File: src/rtl/pulse_scheduler_pkg.sv
// Shared definitions for the pulse scheduler: FSM encoding, period decode and phase width.
package pulse_scheduler_pkg;

  typedef enum logic [1:0] {
    ST_IDLE = 2'd0,
    ST_RUN  = 2'd1,
    ST_DONE = 2'd2
  } state_t;

  localparam int PHASE_W = 4;
  localparam int PERIOD_TAB [4] = '{2, 4, 8, 16};

  // Last phase value of a period: P-1 for period code sel.
  function automatic logic [PHASE_W-1:0] period_last(input logic [1:0] sel);
    return PHASE_W'(PERIOD_TAB[sel] - 1);
  endfunction

  // Pulse stays high while phase is below P/2.
  function automatic logic [PHASE_W-1:0] pulse_half(input logic [1:0] sel);
    return PHASE_W'(PERIOD_TAB[sel] / 2);
  endfunction

endpackage

File: src/rtl/pulse_rr_arbiter.sv
// Combinational round-robin pick: first requesting index at or above ptr, wrapping.
module pulse_rr_arbiter #(
  parameter int N_REQ = 4,
  parameter int PTR_W = 2
) (
  input  logic [N_REQ-1:0] req,
  input  logic [PTR_W-1:0] ptr,
  output logic [N_REQ-1:0] gnt,
  output logic [PTR_W-1:0] g,
  output logic             any
);

  logic             w_found;
  logic [PTR_W-1:0] w_idx;

  always_comb begin
    gnt     = '0;
    g       = '0;
    w_found = 1'b0;
    w_idx   = '0;
    for (int k = 0; k < N_REQ; k++) begin
      w_idx = PTR_W'((int'(ptr) + k) % N_REQ);
      if (!w_found && req[w_idx]) begin
        w_found = 1'b1;
        g       = w_idx;
      end
    end
    if (w_found) gnt[g] = 1'b1;
  end

  assign any = |req;

endmodule

File: src/rtl/pulse_scheduler.sv
// Shares one programmable pulse generator among N_REQ requesters, round-robin, one burst at a time.
module pulse_scheduler
  import pulse_scheduler_pkg::*;
#(
  parameter int N_REQ = 4,
  parameter int CNT_W = 4
) (
  input  logic                     clock,
  input  logic                     reset,
  input  logic [N_REQ-1:0]         req,
  input  logic [2*N_REQ-1:0]       div_sel,
  input  logic [CNT_W*N_REQ-1:0]   burst_len,
  output logic [N_REQ-1:0]         grant,
  output logic                     pulse,
  output logic [N_REQ-1:0]         pulse_vec,
  output logic [N_REQ-1:0]         done,
  output logic                     busy
);

  localparam int PTR_W = (N_REQ > 1) ? $clog2(N_REQ) : 1;

  state_t             r_state;
  state_t             w_state_nxt;
  logic [PTR_W-1:0]   r_ptr;
  logic [PTR_W-1:0]   r_g;
  logic [N_REQ-1:0]   r_gnt;
  logic [1:0]         r_sel;
  logic [CNT_W-1:0]   r_len;
  logic [CNT_W-1:0]   r_npulse;
  logic [PHASE_W-1:0] r_phase;
  logic               r_zero;

  logic [N_REQ-1:0]   w_arb_gnt;
  logic [PTR_W-1:0]   w_arb_g;
  logic               w_arb_any;
  logic [1:0]         w_arb_sel;
  logic [CNT_W-1:0]   w_arb_len;
  logic               w_req_g;
  logic               w_period_end;
  logic               w_last;
  logic [PTR_W-1:0]   w_g_inc;

  pulse_rr_arbiter #(
    .N_REQ (N_REQ),
    .PTR_W (PTR_W)
  ) u_arb (
    .req (req),
    .ptr (r_ptr),
    .gnt (w_arb_gnt),
    .g   (w_arb_g),
    .any (w_arb_any)
  );

  assign w_arb_sel    = div_sel[2*int'(w_arb_g) +: 2];
  assign w_arb_len    = burst_len[CNT_W*int'(w_arb_g) +: CNT_W];
  assign w_req_g      = req[r_g];
  assign w_period_end = (r_phase == period_last(r_sel));
  // Terminal compare at len-1 keeps npulse from ever wrapping.
  assign w_last       = (r_npulse == r_len - CNT_W'(1));
  assign w_g_inc      = (r_g == PTR_W'(N_REQ - 1)) ? '0 : r_g + PTR_W'(1);

  always_ff @(posedge clock or posedge reset) begin
    if (reset) r_state <= ST_IDLE;
    else       r_state <= w_state_nxt;
  end

  always_comb begin
    w_state_nxt = r_state;
    case (r_state)
      ST_IDLE: if (w_arb_any) w_state_nxt = (w_arb_len == '0) ? ST_DONE : ST_RUN;
      ST_RUN: begin
        if (!w_req_g)                    w_state_nxt = ST_IDLE;
        else if (w_period_end && w_last) w_state_nxt = ST_DONE;
      end
      ST_DONE: if (!r_zero) w_state_nxt = ST_IDLE;
      default: w_state_nxt = ST_IDLE;
    endcase
  end

  always_ff @(posedge clock or posedge reset) begin
    if (reset) begin
      r_ptr    <= '0;
      r_g      <= '0;
      r_gnt    <= '0;
      r_sel    <= '0;
      r_len    <= '0;
      r_npulse <= '0;
      r_phase  <= '0;
      r_zero   <= 1'b0;
    end else begin
      case (r_state)
        ST_IDLE: begin
          if (w_arb_any) begin
            r_g      <= w_arb_g;
            r_gnt    <= w_arb_gnt;
            r_sel    <= w_arb_sel;
            r_len    <= w_arb_len;
            r_npulse <= '0;
            r_phase  <= '0;
            r_zero   <= (w_arb_len == '0);
          end
        end
        ST_RUN: begin
          if (!w_req_g) begin
            r_ptr <= w_g_inc;
          end else if (w_period_end) begin
            r_phase  <= '0;
            r_npulse <= r_npulse + CNT_W'(1);
          end else begin
            r_phase  <= r_phase + PHASE_W'(1);
          end
        end
        ST_DONE: begin
          // A zero-length grant spends its first DONE cycle showing grant, the second showing done.
          r_zero <= 1'b0;
          if (!r_zero) r_ptr <= w_g_inc;
        end
        default: ;
      endcase
    end
  end

  always_comb begin
    grant     = '0;
    pulse     = 1'b0;
    pulse_vec = '0;
    done      = '0;
    busy      = 1'b0;
    case (r_state)
      ST_RUN: begin
        busy  = 1'b1;
        grant = r_gnt;
        pulse = (r_phase < pulse_half(r_sel));
        if (pulse) pulse_vec = r_gnt;
      end
      ST_DONE: begin
        busy = 1'b1;
        if (r_zero) grant = r_gnt;
        else        done  = r_gnt;
      end
      default: ;
    endcase
  end

endmodule

File: config.mk
export PLATFORM = ihp-sg13g2
export DESIGN_NAME = pulse_scheduler
export DESIGN_NICKNAME = d
export VERILOG_FILES = /design/src/rtl/pulse_scheduler_pkg.sv /design/src/rtl/pulse_rr_arbiter.sv /design/src/rtl/pulse_scheduler.sv
export SDC_FILE = /design/constraint.sdc
export NUM_CORES = 1
export LEC_CHECK = 0
export BUFFER_PORTS_ARGS = -buffer_cell sg13g2_buf_2
export CAP_MARGIN = 5
export CORE_MARGIN = 30
export CORE_UTILIZATION = 38
export DETAILED_ROUTE_END_ITERATION = 8
export SYNTH_ARGS = -nofsm -noshare
export SYNTH_HDL_FRONTEND = slang
export SYNTH_HIERARCHICAL = 1
export SYNTH_SLANG_ARGS = --single-unit
File: constraint.sdc
create_clock -name clock -period 1.6 [get_ports clock]
set_input_delay 0 -clock clock [delete_from_list [all_inputs] [get_ports clock]]
set_output_delay 0 -clock clock [all_outputs]
set_load 0.005 [all_outputs]
[Yosys cells after proc, flatten, opt, wreduce, memory -nomap -nowiden]
Cells that the tools add are included.
Word-level totals
  flip-flop bits (word level): 25
  bits of input ports: 30
  output and inout bits: 14
  word-level logic and storage cells: 114
Operators by class
  $add $sub $neg: 9
  magnitude comparators: 9
  eq/ne operators: 11
  shift-type cells: 2
  mux-type cells: 51
  bitwise logic cells: 2
  reductions and logical operators: 21
Operators by type and width (count)
  binary-select mux 32 bit (select 2 bit): 1
  two-way mux 32 bit: 2
  two-way mux 4 bit: 11
  two-way mux 2 bit: 12
  case mux 4 bit (2 select lines): 3
  less-than comparator 2 x 3 -> 1 bit (second input constant): 6
  variable part select 16 x 5 -> 4 bit: 1
  two-way mux 1 bit: 13
  binary-select mux 1 bit (select 2 bit): 5
  AND reduction 3 bit: 3
  adder 4 x 1 -> 4 bit (second input constant): 2
  == test 4 bit: 2
  != test 2 bit (second input constant): 4
  variable part select 8 x 4 -> 2 bit: 1
  case mux 2 bit (3 select lines): 1
  nonzero test 2 bit: 3
  logical AND 1 bit: 5
  adder 2 x 1 -> 2 bit (second input constant): 2
  adder 2 bit (second input constant): 2
  adder 4 x 1 -> 4 bit: 1
  == test 2 bit (second input constant): 2
  zero test 4 bit: 1
  less-than comparator 4 bit: 1
  case mux 2 bit (2 select lines): 1
  17 further kinds: 20

[Longest topological paths before layout]
Gate-level depths: netlist of the first run.
  depth after elaboration: 17
  depth in mapped cells: 10
  depth with buffers taken out: 8

[Modules after synthesis]
Netlist of the first run, hierarchy kept.
By module, submodules not included
  pulse_scheduler: instances 1, cells each 172, area an instance 2964.7 um2, seq. area each 1224.7 um2
  pulse_rr_arbiter: instances 1, cells each 34, area an instance 313.9 um2, seq. area each 0.0 um2

[Least setup slack after synthesis of the first run]
No wires, ideal clock.
  path kind: reg2reg
  start: reg r_ptr[1]
  end: reg r_state[1]
  setup time: 0.118 ns
  arrival time: 1.377 ns
  required time: 1.482 ns
  slack: 0.105 ns
  cell stages (with the launch flop): 11
  buffers on the path: 2
  period minus slack after synthesis: 1.495 ns
  path through: dfrbpq_1 -> buf_8 -> nand2b_1 -> a21oi_1 -> a221oi_1 -> buf_4 -> mux4_1 -> nor4_1 -> nor2_1 -> o21ai_1 -> and3_1
On the way
  cells in the longest elaborated chain, start to end: 17
  elaborated cells on any way between the ends: 29
  classes of those cells: add/sub (3); shift (1); mux (18); reduce/logical (7)
RTL lines
  from (decl): line pulse_scheduler.sv:24  | logic [PTR_W-1:0] r_ptr;
  from (signal assigned): line pulse_scheduler.sv:105  | r_ptr <= w_g_inc;
  from (signal assigned): line pulse_scheduler.sv:116  | if (!r_zero) r_ptr <= w_g_inc;
  branches (longest 11 deep; another with adder 2 x 1 -> 2 bit)
  two-way mux 2 bit *: line pulse_rr_arbiter.sv:23  | if (!w_found && req[w_idx]) begin
  via w_arb_g[0]: line pulse_scheduler.sv:34  | logic [PTR_W-1:0] w_arb_g;
  variable part select 16 x 5 -> 4 bit *: line pulse_scheduler.sv:55  | assign w_arb_len = burst_len[CNT_W*int'(w_arb_g) +: CNT_W];
  zero test 4 bit *: line pulse_scheduler.sv:70  | ST_IDLE: if (w_arb_any) w_state_nxt = (w_arb_len == '0) ? ST_DONE : ST_RUN;
  two-way mux 2 bit * (2 in a row): line pulse_scheduler.sv:70
  case mux 2 bit (3 select lines) *: line pulse_scheduler.sv:69  | case (r_state)
  to (signal assigned): line pulse_scheduler.sv:64  | else r_state <= w_state_nxt;
  to (decl): line pulse_scheduler.sv:22  | state_t r_state;
Mark *: on every way through the listed nets, which the timed path passes. The select of a mux whose other input is x is not followed.
A chain may end at the register's enable or synchronous reset.

[Worst setup path in the final report of the first run]
Ends and elaborated chain as after synthesis.

==> flow_summary_export.csv, run 1 <==
group,metric,value,unit
floorplanning,rows,24,
worst_setup_path,slowest_delay,0.21,ns
power_and_ir_drop,switching_share,32.4,%
drt,wl,6740,um
global_routing,grt_overflow,0,
timing,slew_violations,0,
worst_hold_path,hold_end,"r_sel[1]",
power_and_ir_drop,power,3.03,mW
synthesis,synthTopCellsByArea,"dfrbpq_1, mux2_1, mux4_1",
synthesis,syn_inst,206,
timing,fin_crit_sh,91.3,%
timing,drv_fanout,0,
synthesis,yosysWarnings,4,
worst_setup_path,critPathSlowestCell,"dfrbpq_1",
global_routing,grt_pass1_vias,1608,
run_status,outcome,"complete, no violations",
finish,mostFrequentLayoutCells,"buf_2, dfrbpq_1, o21ai_1",
synthesis,yosysTopAreaCellShare,37.4,%
synthesis,synth_cell_types,33,
clock_tree,cts_tree,"built",
timing,skew,0.00328,ns
synthesis,synth-seq-cells,25,
worst_setup_path,required,1.68,ns
floorplanning,die_w,153,um
power_and_ir_drop,p_comb_share,46.0,%
synthesis,yosys_most_used_dff,"dfrbpq_1",
worst_setup_path,r2r_setup_slack,0.14,ns
worst_hold_path,hold_class,"in2reg",
worst_setup_path,crit_chain,"buf_2, a21oi_1, o21ai_1, a22oi_1, buf_2, mux4_1, nor4_2, nor2_1, o21ai_1, and3_1",
synthesis,syn-num-nets,236,
worst_setup_path,r2r_start,"r_ptr[1]",
finish,nNetsFinal,295,
clock_tree,cts_htree_levels,2,
global_routing,antenna_found_initial,0,
finish,regArea,1220,um^2
worst_setup_path,reg2reg_depth,10,
drt,vias,1592,
worst_hold_path,min_from,"div_sel[1]",
floorplanning,core-area,8400,um^2
floorplanning,die-area,23400,um^2
floorplanning,initial_utilization,39.0,%
clock_tree,clock_latency,0.19,ns
place,place_congestion,0.552,
synthesis,avgSynthCellArea,15.9,um^2
timing,setup_viol,0,
floorplanning,fp.dieH,153,um
finish,drive_gt1_share,21.4,%
clock_tree,clkSinkCount,25,
drt,drtIter0Drc,121,
worst_setup_path,cp-end-kind,"register",
timing,fmax,0.685,GHz
timing,worst_hold_slack,0.147,ns
finish,multi_input_area,1850,um^2
power_and_ir_drop,power.switching,0.983,mW
worst_setup_path,path_delay_family,"simple AND/OR/NAND/NOR gates",
floorplanning,tapCellCount,0,
power_and_ir_drop,p_leak,307,nW
timing,rsz0062_at_grt,"false",
worst_setup_path,timing.rr.end,"r_state[1]",
worst_setup_path,critical_path_buf_inv_count,2,
worst_setup_path,crit_arrival,1.54,ns
drt,ant_nets,0,
clock_tree,root_buffer,"buf_4",
clock_tree,cts_inserted_buffers,5,
job,drv_cap,0,
clock_tree,clkSlewWorstSetupHoldPaths,0.05,ns
worst_setup_path,crit_type,"reg2reg",
floorplanning,num_io_pins,44,
finish,nFillCells,522,
global_routing,grt_pass1_wl,10200,um
place,dp_hpwl,5500,um
place,io_buffers,43,
power_and_ir_drop,p_per_area,804,nW/um^2
power_and_ir_drop,p_clk_share,8.5,%
finish,syn2layout_area_growth,15.1,%
drt,viasPerCell,5.98,
global_routing,grt_usage,3.85,%
finish,diodes,0,
drt,wl_per_cell,25.3,um
worst_hold_path,hold_path_depth,4,
clock_tree,clk_path_buf_depth,2,
drt,route.detailed.drc,0,
synthesis,syn-cell-area,3280,um^2
timing,final.min_clock_period,1.46,ns
finish,final_core_util,44.9,%
synthesis,yosysTopAreaCell,"dfrbpq_1",
power_and_ir_drop,p_seq_share,45.5,%
power_and_ir_drop,ir_drop,6.36,mV
timing,tightest_slew,0.242,ns
drt,firstDrtPassIters,4,
timing,hold_viol,0,
synthesis,synth_seq_area_share,37.4,%
worst_setup_path,crit_fanout,8,
power_and_ir_drop,internal-power,2.05,mW
timing,finalSetupTns,0,ns
timing,slew_headroom,90.4,%
finish,final_common_cell,"buf_2",
global_routing,grt_max_degree,9,
worst_setup_path,cp-start-kind,"register",
-- cell families (layout without fill, tap and decap cells) --
group / Yosys count / in the layout / synth area share (%)
simple gates: 85 / 85 / 23.5
flops: 25 / 25 / 37.4
compound gates: 44 / 44 / 13.9
buf+inv: 24 / 84 / 6.70
xor+xnor: 6 / 6 / 2.66
mux: 22 / 22 / 15.9
-- area by class of cell --
| cell class | instances | share of cell area [%] |
|---|---|---|
| timing repair buffer | 61 | 14.1 |
| multi-input combinational | 157 | 48.9 |
| inverter | 15 | 2.16 |
| clock inverter | 3 | 0.433 |
| clock buffer | 5 | 1.92 |
| sequential | 25 | 32.5 |
-- synthesized netlist by cell type, types with 2 or more instances --
cell type	instances
inv_1	15
nand2b_1	5
nand2_1	13
nor3_1	7
o21ai_1	20
nand3_1	4
xor2_1	5
a221oi_1	6
nand3b_1	3
a21o_1	5
buf_1	3
a21oi_1	10
nor2_1	14
and4_1	2
and2_1	14
dfrbpq_1	25
nand4_1	3
nor2b_1	10
nor4_1	2
mux2_1	15
buf_2	2
buf_4	2
mux4_1	6
and3_1	2
a22oi_1	3
or2_1	3
-- through the flow --
stage	instance area, um^2	worst slack, ns	instances
final	3770	0.140	266
after global routing	3770	0.000172	266
after CTS	3740	0.0156	263
after detailed placement	3650	0.0391	255
after global placement	3650	0.0858	255
after floorplan	3280	0.105	206
-- worst max path at each step --
stage                         from         end  slack (ns)  cells after the start
after floorplan           r_ptr[1]  r_state[1]        0.10                     10
after CTS                 r_ptr[1]  r_state[1]        0.02                      9
after detailed placement  r_ptr[1]  r_state[1]        0.04                      9
final                     r_ptr[1]  r_state[1]        0.14                     10
after global placement    r_ptr[1]  r_state[1]        0.09                      9
after global routing      r_ptr[1]      r_zero      0.0002                      9
-- registers in the layout (all words and copies together), names as in the netlist --
| register | count |
|---|---|
| r_state | 2 |
| r_zero | 1 |
| r_g | 2 |
| r_phase | 4 |
| r_ptr | 2 |
| r_sel | 2 |
| r_len | 4 |
| r_gnt | 4 |
| r_npulse | 4 |
-- per-layer routing --
metal,routed length (um),GRT usage (%),up-vias,part of all wire [%]
Metal2,3320,8.88,703,49
Metal5,0,0,-,0
Metal4,73,0,0,1.1
Metal1,-,-,873,-
Metal3,3340,6.74,16,50
-- power by group through the flow --
stage	Sequential [mW]	Combinational, mW	Clock [mW]
final	1.38	1.39	0.258
after detailed placement	1.39	1.38	0
after floorplan	1.33	1.13	0
after global routing	1.41	1.54	0.293
after CTS	1.38	1.39	0.267
after global placement	1.39	1.37	0
-- what timing repair did --
action,in CTS,in global routing
gates resized for setup,0,2
setup buffers,0,3
hold buffers,0,0
endpoints found under the setup margin,0,3
-- worst min-delay path: cells and delay by family --
| kind | cells | cell delay, ns |
|---|---|---|
| AOI/OAI and AO/OA | 1 | 0.04 |
| buffers and inverters | 1 | 0.06 |
| muxes | 1 | 0.17 |
| and+or+nand+nor | 1 | 0.04 |
Power figures use the tool's default switching activity.
==> inputs of run 2 (changes only) <==
--- a/config.mk
+++ b/config.mk
@@ -10,6 +10,7 @@
 export CORE_MARGIN = 30
 export CORE_UTILIZATION = 38
 export DETAILED_ROUTE_END_ITERATION = 8
+export SKIP_CTS_REPAIR_TIMING = 1
 export SYNTH_ARGS = -nofsm -noshare
 export SYNTH_HDL_FRONTEND = slang
 export SYNTH_HIERARCHICAL = 1
==> constraint.sdc (replaced) <==
create_clock -name clock -period 1.2 [get_ports clock]
set_input_delay 0 -clock clock [delete_from_list [all_inputs] [get_ports clock]]
set_output_delay 0 -clock clock [all_outputs]
set_load 0.005 [all_outputs]
==> run 2 against run 1 <==
  * Non-clock buffer count grew 35
  * Wire length grew 7.0%
  * Critical path type unchanged
  * Die area is the same
  * Critical endpoint is now r_zero
  * Flip-flop and latch count is the same
  * Largest cell class unchanged
  * The run now ends with negative setup slack unresolved
  * Via count grew 8.9%
  * Clock-buffer cell count is the same
  * Fmax shrank 0.78%
  * Global-route usage grew 0.20 points
  * Register-to-register slack lost 0.41 ns
  * Clock skew grew 0.0046 ns
==> flow_summary_export.csv, run 2 (synthesized netlist as in run 1, its figures left out) <==
group,metric,value,unit
worst_setup_path,path_delay_family,"compound AO/OA/AOI/OAI gates",
worst_setup_path,crit_chain,"nand2b_1, a21oi_2, a221oi_1, buf_8, mux4_1, nor4_2, buf_1, inv_1, o21ai_1",
job,drv_cap,0,
worst_setup_path,cp-end-kind,"register",
timing,setup_viol,9,
worst_setup_path,reg2reg_depth,9,
place,io_buffers,43,
worst_setup_path,timing.rr.end,"r_zero",
clock_tree,clkSinkCount,25,
worst_setup_path,r2r_setup_slack,-0.27,ns
global_routing,grt_usage,4.05,%
floorplanning,core-area,8400,um^2
floorplanning,fp.dieH,153,um
worst_setup_path,critPathSlowestCell,"mux4_1",
worst_setup_path,slowest_delay,0.24,ns
power_and_ir_drop,power,4.36,mW
run_status,outcome,"complete, but fails checks",
global_routing,grt_max_degree,9,
floorplanning,rows,24,
worst_hold_path,min_from,"div_sel[2]",
drt,wirelength_metal2,3560,um
clock_tree,clk_path_buf_depth,2,
drt,firstDrtPassIters,4,
place,dp_hpwl,5990,um
finish,diodes,0,
drt,ant_nets,0,
timing,tightest_slew,0.219,ns
drt,drtIter0Drc,77,
drt,dr_wl_metal4,128,um
clock_tree,root_buffer,"buf_4",
floorplanning,die_w,153,um
place,place_congestion,0.553,
worst_hold_path,hold_end,"r_sel[0]",
drt,viasPerCell,5.76,
clock_tree,cts_htree_levels,2,
worst_hold_path,hold_class,"in2reg",
timing,final.min_clock_period,1.47,ns
clock_tree,clkSlewWorstSetupHoldPaths,0.05,ns
power_and_ir_drop,p_leak,288,nW
drt,route.detailed.drc,0,
timing,skew,0.00790,ns
worst_setup_path,critical_path_buf_inv_count,3,
finish,mostFrequentLayoutCells,"buf_2, buf_1, o21ai_1",
drt,wl_per_cell,24.0,um
timing,fin_crit_sh,123,%
finish,stdcell_count,301,
drt,vias,1734,
timing,worst_slack,-0.272,ns
timing,finalSetupTns,-1.04,ns
worst_setup_path,crit_arrival,1.54,ns
finish,nNetsFinal,330,
power_and_ir_drop,ir_drop,8.79,mV
timing,rsz0062_at_grt,"true",
worst_setup_path,startpoint,"r_ptr[1]",
finish,final_common_cell,"buf_2",
worst_setup_path,crit_fanout,6,
worst_setup_path,required,1.27,ns
timing,worst_hold_slack,0.156,ns
timing,slew_violations,0,
run_status,failed_checks,"negative setup slack",
global_routing,antenna_found_initial,0,
floorplanning,tapCellCount,0,
global_routing,grt_pass1_vias,1774,
finish,drive_gt1_share,27.6,%
worst_setup_path,crit_type,"reg2reg",
place,dp.cells,289,
drt,wl,7210,um
finish,nFillCells,511,
worst_setup_path,r2r_start,"r_ptr[1]",
power_and_ir_drop,p_per_area,1060,nW/um^2
floorplanning,num_io_pins,44,
drt,wl_metal3,3520,um
clock_tree,cts_inserted_buffers,5,
worst_hold_path,hold_path_depth,3,
finish,syn2layout_area_growth,25.8,%
worst_setup_path,cp-start-kind,"register",
timing,drv_fanout,0,
timing,slew_headroom,91.3,%
global_routing,grt_pass1_wl,10800,um
floorplanning,die-area,23400,um^2
clock_tree,cts_tree,"built",
global_routing,grt_overflow,0,
floorplanning,initial_utilization,39.0,%
timing,hold_viol,0,
timing,fmax,0.680,GHz
clock_tree,clock_latency,0.19,ns
-- run 2: cell count changes in the layout (fill, tap and decap cells not counted), sizes merged --
cell  delta
buf     +35
-- run 2: routing by layer --
| metal | GRT usage [%] | part of all wire [%] |
|---|---|---|
| Metal2 | 9.34 | 49 |
| Metal3 | 7.10 | 49 |
| Metal4 | 0 | 1.8 |
| Metal5 | 0 | 0 |
-- run 2: power by group --
| group | internal (mW) | switching, mW |
|---|---|---|
| combinational | 1.18 | 0.997 |
| sequential | 1.62 | 0.227 |
| clock | 0.162 | 0.180 |
-- run 2: layout make-up --
type	count	area (um^2)	area share, %
clock buffers	5	72.6	1.76
clock inverters	3	16.3	0.396
inverters	15	83.5	2.02
multi-input cells	157	1880	45.5
flip-flops and latches	25	1240	30.0
repair buffers	96	836	20.3
-- run 2: tightest hold or removal path: stages --
cell    delay [ns]
buf_2         0.05
mux4_1        0.15
mux2_1        0.09
-- run 2: how the worst max path moves through the flow --
stage                  to  slack (ns)  cells past startpoint
6_report           r_zero       -0.27                      9
5_1_grt        r_state[1]       -0.34                      9
3_3_place_gp   r_state[1]       -0.19                      9
4_1_cts        r_state[1]       -0.27                      9
3_5_place_dp   r_state[1]       -0.23                      9
2_1_floorplan  r_state[1]       -0.22                     10
-- run 2: through the flow --
| stage | utilization (%) | setup slack, ns | instance area [um^2] |
|---|---|---|---|
| after floorplan | - | -0.217 | 3290 |
| after global placement | 46.9 | -0.188 | 3940 |
| after detailed placement | 46.9 | -0.234 | 3940 |
| after CTS | 48.0 | -0.266 | 4030 |
| after global routing | 49.1 | -0.338 | 4120 |
| final | 49.1 | -0.272 | 4120 |
